**src/rtl/la_cdc_txctrl.sv**
```systemverilog
// Source-side sequencer for a toggle req/ack multi-bit CDC: captures one word,
// holds it on tx_data, toggles tx_req and waits for the synchronized ack echo.

module la_dsync #(
    parameter int STAGES = 2
) (
    input  logic clk,
    input  logic d,
    output logic q
);
    logic [STAGES-1:0] sync_r;

    // Plain flop chain; deliberately unreset so it stays a clean synchronizer.
    always_ff @(posedge clk) begin
        sync_r <= {sync_r[STAGES-2:0], d};
    end

    assign q = sync_r[STAGES-1];
endmodule

module la_cdc_txctrl #(
    parameter int DW      = 8,
    parameter int STAGES  = 2,
    parameter int TIMEOUT = 255,
    parameter int CW      = 8
) (
    input  logic          clk,
    input  logic          rst,
    input  logic          in_valid,
    output logic          in_ready,
    input  logic [DW-1:0] in_data,
    output logic [DW-1:0] tx_data,
    output logic          tx_req,
    input  logic          ack_async,
    output logic          busy,
    output logic          err,
    input  logic          err_clear
);
    typedef enum logic [1:0] {
        ST_SYNC = 2'd0,
        ST_IDLE = 2'd1,
        ST_WAIT = 2'd2
    } state_t;

    localparam logic [CW-1:0] TO_C = CW'(TIMEOUT);

    state_t        state_r;
    logic [CW-1:0] cnt_r;
    logic [DW-1:0] tx_data_r;
    logic          tx_req_r;
    logic          err_r;
    logic          ack_sync_s;
    logic [CW-1:0] cnt_inc_s;
    logic          waiting_s;
    logic          hit_s;
    logic          match_s;

    la_dsync #(.STAGES(STAGES)) u_ack_sync (
        .clk (clk),
        .d   (ack_async),
        .q   (ack_sync_s)
    );

    // Saturating counter increment and timeout detection for WAIT/SYNC.
    always_comb begin
        if (cnt_r == TO_C) begin
            cnt_inc_s = cnt_r;
        end else begin
            cnt_inc_s = cnt_r + CW'(1);
        end
        waiting_s = (state_r == ST_WAIT) || (state_r == ST_SYNC);
        hit_s     = waiting_s && (TIMEOUT != 0) && (cnt_inc_s == TO_C);
        match_s   = (ack_sync_s == tx_req_r);
    end

    // Handshake FSM with registered data, request, counter and sticky error.
    always_ff @(posedge clk) begin
        if (rst) begin
            state_r   <= ST_SYNC;
            cnt_r     <= {CW{1'b0}};
            tx_data_r <= {DW{1'b0}};
            tx_req_r  <= 1'b0;
            err_r     <= 1'b0;
        end else begin
            case (state_r)
                ST_SYNC: begin
                    cnt_r <= cnt_inc_s;
                    if (match_s) begin
                        state_r <= ST_IDLE;
                    end else begin
                        state_r <= ST_SYNC;
                    end
                end
                ST_IDLE: begin
                    if (in_valid) begin
                        tx_data_r <= in_data;
                        tx_req_r  <= ~tx_req_r;
                        cnt_r     <= {CW{1'b0}};
                        state_r   <= ST_WAIT;
                    end else begin
                        state_r   <= ST_IDLE;
                    end
                end
                ST_WAIT: begin
                    cnt_r <= cnt_inc_s;
                    if (match_s) begin
                        state_r <= ST_IDLE;
                    end else begin
                        state_r <= ST_WAIT;
                    end
                end
                default: begin
                    cnt_r   <= {CW{1'b0}};
                    state_r <= ST_SYNC;
                end
            endcase

            // A timeout in the same cycle as err_clear keeps the flag set.
            if (hit_s) begin
                err_r <= 1'b1;
            end else if (err_clear) begin
                err_r <= 1'b0;
            end else begin
                err_r <= err_r;
            end
        end
    end

    assign in_ready = (state_r == ST_IDLE);
    assign busy     = (state_r != ST_IDLE);
    assign tx_data  = tx_data_r;
    assign tx_req   = tx_req_r;
    assign err      = err_r;
endmodule

```
**config.mk**
```make
export PLATFORM = asap7
export DESIGN_NAME = la_cdc_txctrl
export DESIGN_NICKNAME = d
export VERILOG_FILES = /design/src/rtl/la_cdc_txctrl.sv
export SDC_FILE = /design/constraint.sdc
export NUM_CORES = 1
export LEC_CHECK = 0
export BUFFER_PORTS_ARGS = -buffer_cell BUFx2_ASAP7_75t_R
export CORE_UTILIZATION = 29
export CORNER = TC
export DETAILED_ROUTE_END_ITERATION = 8
export PLACE_DENSITY = 0.58
export SYNTH_ARGS = -nofsm -noshare
export SYNTH_HDL_FRONTEND = slang
export SYNTH_SLANG_ARGS = --single-unit
```
**constraint.sdc**
```tcl
# times in ps, capacitances in fF
create_clock -name clk -period 280 [get_ports clk]
set_clock_uncertainty 15 [all_clocks]
set_input_delay 28 -clock clk [delete_from_list [all_inputs] [get_ports clk]]
set_output_delay 28 -clock clk [all_outputs]
set_load 2 [all_outputs]
```
-- Word-level counts from Yosys, hierarchy flattened
Index checks and enable logic that the tools add are counted.
- register bits after elaboration: 22
- input bits: 13
- output and inout port bits: 12
- logic and storage cells: 30
- add/subtract/negate cells: 1
- equal/unequal tests: 7
- multiplexer cells: 9
- bitwise gates (word level): 1
- reductions and logical operators: 6
- operators with widths (cell ; number):
    equality test 8 bit, second input constant ; 2
    two-way mux 8 bit ; 2
    one-hot mux 8 bit (2 select lines) ; 1
    adder 8 x 1 -> 8 bit, second input constant ; 1
    one-hot mux 2 bit (3 select lines) ; 1
    two-way mux 2 bit ; 2
    two-way mux 1 bit ; 3
    equality test 2 x 1 -> 1 bit, second input constant ; 1
    equality test 2 bit, second input constant ; 1
    logical NOT 2 bit ; 1
    inequality test 2 x 1 -> 1 bit, second input constant ; 1
    inequality test 2 bit, second input constant ; 1
    AND reduction 2 bit ; 1
    nonzero test 2 bit ; 1
    OR reduction 2 bit ; 1
    equality test 1 bit ; 1
    logical AND 1 bit ; 1
    logical OR 1 bit ; 1
    inverter 1 bit ; 1

-- Logic depth before layout (Yosys ltp)
Gate-level depths: netlist (run 1).
- depth in word-level cells: 5
- depth in mapped cells: 6
- gate-level depth less buffers: 4

-- Cells and area by module
Synthesis (run 1) repeated with hierarchy kept, for this count alone.
- cells, all modules: 117
- area, all modules: 14.784 um^2
- modules (own cells, without submodules) (module ; instances ; cells an instance ; area each (um^2) ; sequential area each (um^2)):
    la_cdc_txctrl ; 1 ; 113 ; 14.055 ; 5.832
    la_dsync ; 1 ; 4 ; 0.729 ; 0.583

-- Worst setup path after synthesis (run 1)
No wires, ideal clock.
- path type: flip-flop to flip-flop
- start: register state_r[1]
- end: register tx_data_r[7] (netlist: tx_data[7])
- setup time: 20.1 ps
- arrival time: 197.4 ps
- required time: 244.9 ps
- slack: 47.4 ps
- cell stages (with the launch flop): 7
- path buffers: 2
- clock period less this slack: 232.6 ps
- path through: DFFHQNx1 -> INVx1 -> OR3x1 -> BUFx3 -> BUFx3 -> NAND2x1 -> OA211x2
- cells in the longest elaborated chain, start to end: 2
- ends and longest elaborated chain (item ; RTL line ; source):
    from (decl) ; 47 ; state_t state_r;
    from (signal assigned) ; 79 ; state_r <= ST_SYNC;
    from (signal assigned) ; 89 ; state_r <= ST_IDLE;
    from (signal assigned) ; 91 ; state_r <= ST_SYNC;
    equality test 2 x 1 -> 1 bit ; 85 ; case (state_r)
    AND reduction 2 bit (no source line) ; - ;
    to (signal assigned) ; 81 ; tx_data_r <= {DW{1'b0}};
    to (signal assigned) ; 96 ; tx_data_r <= in_data;
    to (decl) ; 49 ; logic [DW-1:0] tx_data_r;
Every way passes these cells.
A chain may end at the register's enable or synchronous reset.

-- Final worst setup path (run 1)
- start: register state_r[0]
- end: output in_ready
- cells in the longest elaborated chain, start to end: 1
- ends and longest elaborated chain (item ; RTL line ; source):
    equality test 2 x 1 -> 1 bit ; 129 ; assign in_ready = (state_r == ST_IDLE);
    to (decl) ; 30 ; output logic in_ready,
Every way passes these cells.

==> results of run 1 <==
-- metrics by stage --
stage / setup WS [ps] / area, um^2 / power [W]
floorplan: 47.4 / 15.1 / 0.000139
global placement: 46.6 / 17.9 / 0.000148
detailed placement: 45.1 / 17.9 / 0.000149
CTS: 19.6 / 19.3 / 0.000191
global route: 9.07 / 19.3 / 0.000197
finish: 19.8 / 19.3 / 0.000190
-- cells in the mapped netlist --
| cell type | number |
|---|---|
| OR2x4 | 1 |
| AO32x1 | 2 |
| AO21x1 | 7 |
| DFFHQNx1 | 22 |
| OR2x2 | 2 |
| BUFx4f | 1 |
| NOR2x1 | 8 |
| INVx1 | 20 |
| OR4x2 | 1 |
| BUFx6f | 1 |
| OA211x2 | 9 |
| BUFx3 | 4 |
| NAND2x1 | 13 |
| OA21x2 | 5 |
| OR5x1 | 1 |
| OAI21x1 | 1 |
| OR3x2 | 1 |
| AO33x2 | 1 |
| AND3x1 | 2 |
| OR3x1 | 8 |
| AND2x2 | 2 |
| XNOR2x2 | 2 |
| OA22x2 | 1 |
| BUFx2 | 1 |
| OR4x1 | 1 |
| AOI21x1 | 3 |
-- metal layers --
metal / track usage (%) / up-vias
M3: 8.71 / 49
M5: 0.546 / 0
M2: 8.44 / 587
M6: 0 / 0
M1: - / 474
M7: 0 / -
M4: 2.85 / 7
-- cell families (layout without fill, tap and decap cells) --
group | count (synthesis) | count (layout) | share of synthesized area [%]
AO/OA/AOI/OAI | 29 | 29 | 21.0
XOR/XNOR | 2 | 2 | 2.13
AND/OR/NAND/NOR | 40 | 40 | 24.0
flip-flops | 22 | 22 | 42.6
buffers and inverters | 27 | 66 | 10.3
-- worst max-delay path, stage by stage, from the launching register on --
cell	delay, ps
DFFHQNx1	73
INVx1	18
BUFx3	27
NAND2x1	18
INVx1	10
BUFx2	22
-- state kept, by name, indices dropped and copies added (netlist names) --
name               flops
state_r                2
tx_data                8
u_ack_sync.sync_r      2
tx_req                 1
cnt_r                  8
err                    1
-- cell type report --
| cell class | instances | area, um^2 |
|---|---|---|
| tap | 52 | 1.52 |
| timing repair buffer | 42 | 3.11 |
| multi-input combinational | 71 | 7.10 |
| inverter | 20 | 0.875 |
| sequential | 22 | 6.42 |
| fill | 249 | 31.1 |
| clock inverter | 1 | 0.0729 |
| clock buffer | 3 | 0.219 |
-- worst max path at each step --
stage | to | slack, ps | cells past startpoint
after floorplan | tx_data[7] | 47 | 6
after global placement | cnt_r[5] | 47 | 4
after detailed placement | tx_data[6] | 45 | 5
after CTS | in_ready | 20 | 5
after global routing | in_ready | 9 | 5
final | in_ready | 20 | 5
-- power by group through the flow --
| stage | sequential, W | clock (W) | combinational, W |
|---|---|---|---|
| 2_1_floorplan | 0.000109 | 0 | 0.0000297 |
| 3_3_place_gp | 0.000110 | 0 | 0.0000384 |
| 3_5_place_dp | 0.000110 | 0 | 0.0000386 |
| 4_1_cts | 0.000106 | 0.0000436 | 0.0000420 |
| 5_1_grt | 0.000106 | 0.0000464 | 0.0000440 |
| 6_report | 0.000106 | 0.0000424 | 0.0000417 |
==> impl_metrics.tcl, run 1 <==
set metrics [dict create \
    routed.top_layer "M5" \
    synth_top_area_share_pct 42.6 \
    final_core_util_pct 38.3 \
    clockRootBuffer "BUFx2" \
    rrSetupSlack_ps 44 \
    initial_core_util_pct 29.9 \
    hold_buffers 15 \
    yosys_warnings 1 \
    insertedDiodeCount 0 \
    r2r-end "cnt_r[5]" \
    layout-drive-gt1-share_pct 44.7 \
    grt_pass1_wl_um 479 \
    num-nets-final 173 \
    port_buffers 24 \
    clkPwrFrac_pct 22.3 \
    drv_slew 0 \
    min_to "state_r[1]" \
    ir_worst_vdd_mv 2.14 \
    p_seq_share_pct 55.7 \
    clock_path_buffers 2 \
    cts_tree "built" \
    dr_wl_m4_um 28 \
    slew-limit-headroom_pct 72.0 \
    cts_buffers 3 \
    wl_m3_um 133 \
    worstPathMaxFanout 6 \
    finalHoldViolations 0 \
    internal_power_w 0.000136 \
    p_switching_w 0.0000542 \
    rows 26 \
    grt_usage_pct 4.24 \
    clk_pin_slew_ps 40 \
    p_leak_nw 16.7 \
    design.die.area_um2 84.8 \
    ant_nets 0 \
    start_kind "flip-flop" \
    fp.dieW_um 9.21 \
    worst_hold_slack_ps 0.886 \
    setup_tns_ps 0 \
    area_growth_pct 28.0 \
    cts_setup_buffers 0 \
    place_inst 192 \
    cp.required_ps 237 \
    cp-end-kind "output pin" \
    grt_overflow 0 \
    combPwrFrac_pct 22.0 \
    wl_um 272 \
    ys_seq_area_share_pct 42.6 \
    crit-reg2reg-launch "cnt_r[0]" \
    switching_share_pct 28.6 \
    whs_path_depth 3 \
    worstHoldPathType "in2reg" \
    p_per_area_nw_per_um2 9840 \
    cp-startpoint "state_r[0]" \
    htreeDepth 1 \
    clk_latency_ps 49 \
    routed_via_density 5.29 \
    syn_avg_cell_area_um2 0.126 \
    synth_nets 133 \
    vias 1117 \
    layout_commonest_cell "BUFx2" \
    synthTopCellsByArea "DFFHQNx1 43%, NAND2x1 7.5%, OA211x2 7.0%" \
    yosys.area.top_type "DFFHQNx1" \
    grt_pass1_vias 1116 \
    ys_ff_latch 22 \
    wl_per_cell_um 1.29 \
    netlist_area_um2 15.1 \
    synthDistinctLibCells 26 \
    grt_max_degree 17 \
    worst_slew_pin_slew_ps 89.6 \
    first_pass_iters 2 \
    io_pins 25 \
    holdCritStartpoint "rst" \
    crit_type "reg2out" \
    gp_congestion 0.492 \
    final_cell_mix "42 x BUFx2, 22 x DFFHQNx1, 20 x INVx1, 13 x NAND2x1, 9 x OA211x2" \
    clock_sinks 22 \
    syn_inst 120 \
    fin_crit_sh_pct 92.9 \
    hpwlAfterDp_um 204 \
    finalSetupViolations 0 \
    status "complete, no violations" \
    rr_worst_depth 4 \
    initialDrtViolationCount 16 \
    drc 0 \
    die_y_um 9.21 \
    maxCapViolCount 0 \
    placeableCoreArea_um2 50.4 \
    fin_cells 211 \
    fmax_mhz 3840 \
    drt-m2-wl_um 107 \
    fin_crit_ps 260 \
    rsz0062_at_grt "no" \
    cts_resized 0 \
    crit_arrival_ps 217 \
]
No activity file was read; power rests on OpenSTA's default activity.
==> run 2: changes to the inputs <==
Settings changed: CELL_PAD_IN_SITES_DETAIL_PLACEMENT set to 1, CELL_PAD_IN_SITES_GLOBAL_PLACEMENT set to 1, PLACE_DENSITY 0.58 to 0.69.
==> impl_metrics.tcl, run 2 (synthesis results as in run 1) <==
set metrics [dict create \
    cp-startpoint "state_r[0]" \
    path_buf_inv 4 \
    io_pins 25 \
    hpwlAfterDp_um 221 \
    wl_per_cell_um 1.44 \
    initial_core_util_pct 29.9 \
    status "complete, no violations" \
    fmax_mhz 3950 \
    grt_usage_pct 4.67 \
    drv_slew 0 \
    p_switching_w 0.0000516 \
    ir_worst_vdd_mv 1.80 \
    maxCapViolCount 0 \
    dp_slack_ps 47.1 \
    cts_setup_buffers 0 \
    cp_slowest_stage_delay_ps 68 \
    dr_wl_m4_um 30 \
    fp.dieW_um 9.21 \
    top_usage_layer "M3" \
    worstHoldPathType "in2reg" \
    wl_m3_um 152 \
    vias 1123 \
    wl_um 301 \
    clkPwrFrac_pct 20.6 \
    first_pass_iters 3 \
    internal_power_w 0.000134 \
    clk_pin_slew_ps 36 \
    grt_pass1_wl_um 524 \
    crit_top_cell "INVx1" \
    drc 0 \
    crit-reg2reg-launch "cnt_r[4]" \
    clockRootBuffer "BUFx2" \
    routed_via_density 5.37 \
    p_seq_share_pct 56.9 \
    combPwrFrac_pct 22.6 \
    insertedDiodeCount 0 \
    p_leak_nw 16.5 \
    grt_max_degree 18 \
    slew-limit-headroom_pct 71.6 \
    initialDrtViolationCount 27 \
    fin_crit_sh_pct 90.4 \
    cts_tree "built" \
    finalHoldViolations 0 \
    cp.required_ps 237 \
    clock_path_buffers 2 \
    port_buffers 24 \
    ant_nets 0 \
    placeableCoreArea_um2 50.4 \
    rsz0062_at_grt "no" \
    area_growth_pct 27.1 \
    die_y_um 9.21 \
    start_kind "flip-flop" \
    crit_type "reg2out" \
    grt_overflow 0 \
    crit_chain "INVx1 > BUFx3 > NAND2x1 > INVx1 > BUFx2" \
    finalSetupViolations 0 \
    num-nets-final 172 \
    design.die.area_um2 84.8 \
    setup_tns_ps 0 \
    clk_latency_ps 47 \
    cp_top_family "buffers and inverters" \
    endpoint "in_ready" \
    use_m3_pct 9.66 \
    rr_worst_depth 5 \
    cts_buffers 3 \
    cp-end-kind "output pin" \
    clock_sinks 22 \
    worstSetupPathDepth 5 \
    final_cell_mix "41 x BUFx2, 22 x DFFHQNx1, 20 x INVx1, 13 x NAND2x1, 9 x OA211x2" \
    layout_commonest_cell "BUFx2" \
    p_per_area_nw_per_um2 9700 \
    grtUsagem2_pct 9.39 \
    htreeDepth 1 \
    slowest_stage "DFFHQNx1" \
    fin_crit_ps 253 \
    r2r-end "err" \
    grt_util_m4_pct 2.52 \
    cts_resized 0 \
    drt-m2-wl_um 111 \
    worst_slew_pin_slew_ps 90.8 \
    layout-drive-gt1-share_pct 43.9 \
    rows 26 \
    hold_buffers 14 \
    crit_arrival_ps 210 \
    worstPathMaxFanout 6 \
    rrSetupSlack_ps 42 \
    switching_share_pct 27.8 \
    gp_congestion 0.489 \
    worst_slack_ps 27.0 \
    grt_pass1_vias 1209 \
]
run 2: power by group through the flow:
stage	clock network, W	registers, W	logic [W]
after floorplan	0	0.000109	0.0000297
after global placement	0	0.000110	0.0000387
after detailed placement	0	0.000110	0.0000392
after CTS	0.0000395	0.000106	0.0000424
after global routing	0.0000421	0.000106	0.0000446
final	0.0000382	0.000106	0.0000419
run 2: metrics by stage:
| stage | hold WS [ps] | total power, W | utilization [%] | instances | cell area (um^2) |
|---|---|---|---|---|---|
| after floorplan | 2.39 | 0.000139 | - | 120 | 15.1 |
| after global placement | 18.7 | 0.000148 | 35.5 | 192 | 17.9 |
| after detailed placement | 18.7 | 0.000149 | 35.5 | 192 | 17.9 |
| after CTS | 2.37 | 0.000188 | 38.0 | 209 | 19.2 |
| after global routing | 3.33 | 0.000193 | 38.0 | 209 | 19.2 |
| final | 3.59 | 0.000186 | 38.0 | 209 | 19.2 |
run 2: layout make-up:
type / count / area [um^2]
multi-input cells: 71 / 7.10
fillers: 335 / 31.3
well taps: 52 / 1.52
inverters: 20 / 0.875
repair buffers: 41 / 3.03
clock buffers: 3 / 0.219
flip-flops and latches: 22 / 6.42
run 2: metal layers:
layer | up-vias | part of all wire [%]
M7 | - | 0
M6 | 0 | 0
M5 | 0 | 2.3
M4 | 11 | 10
M3 | 50 | 50
M2 | 591 | 37
M1 | 471 | -
run 2: how the worst min path moves through the flow:
stage | startpoint | endpoint | slack [ps] | cells after the start
2_1_floorplan | ack_async | u_ack_sync.sync_r[0] | 2 | 0
3_3_place_gp | ack_async | u_ack_sync.sync_r[0] | 19 | 1
3_5_place_dp | ack_async | u_ack_sync.sync_r[0] | 19 | 1
4_1_cts | rst | state_r[1] | 2 | 3
5_1_grt | rst | state_r[1] | 3 | 3
6_report | rst | state_r[1] | 4 | 3
run 2: tightest hold or removal path, stage by stage:
cell	delay, ps
BUFx2	13
BUFx2	29
AOI21x1	12
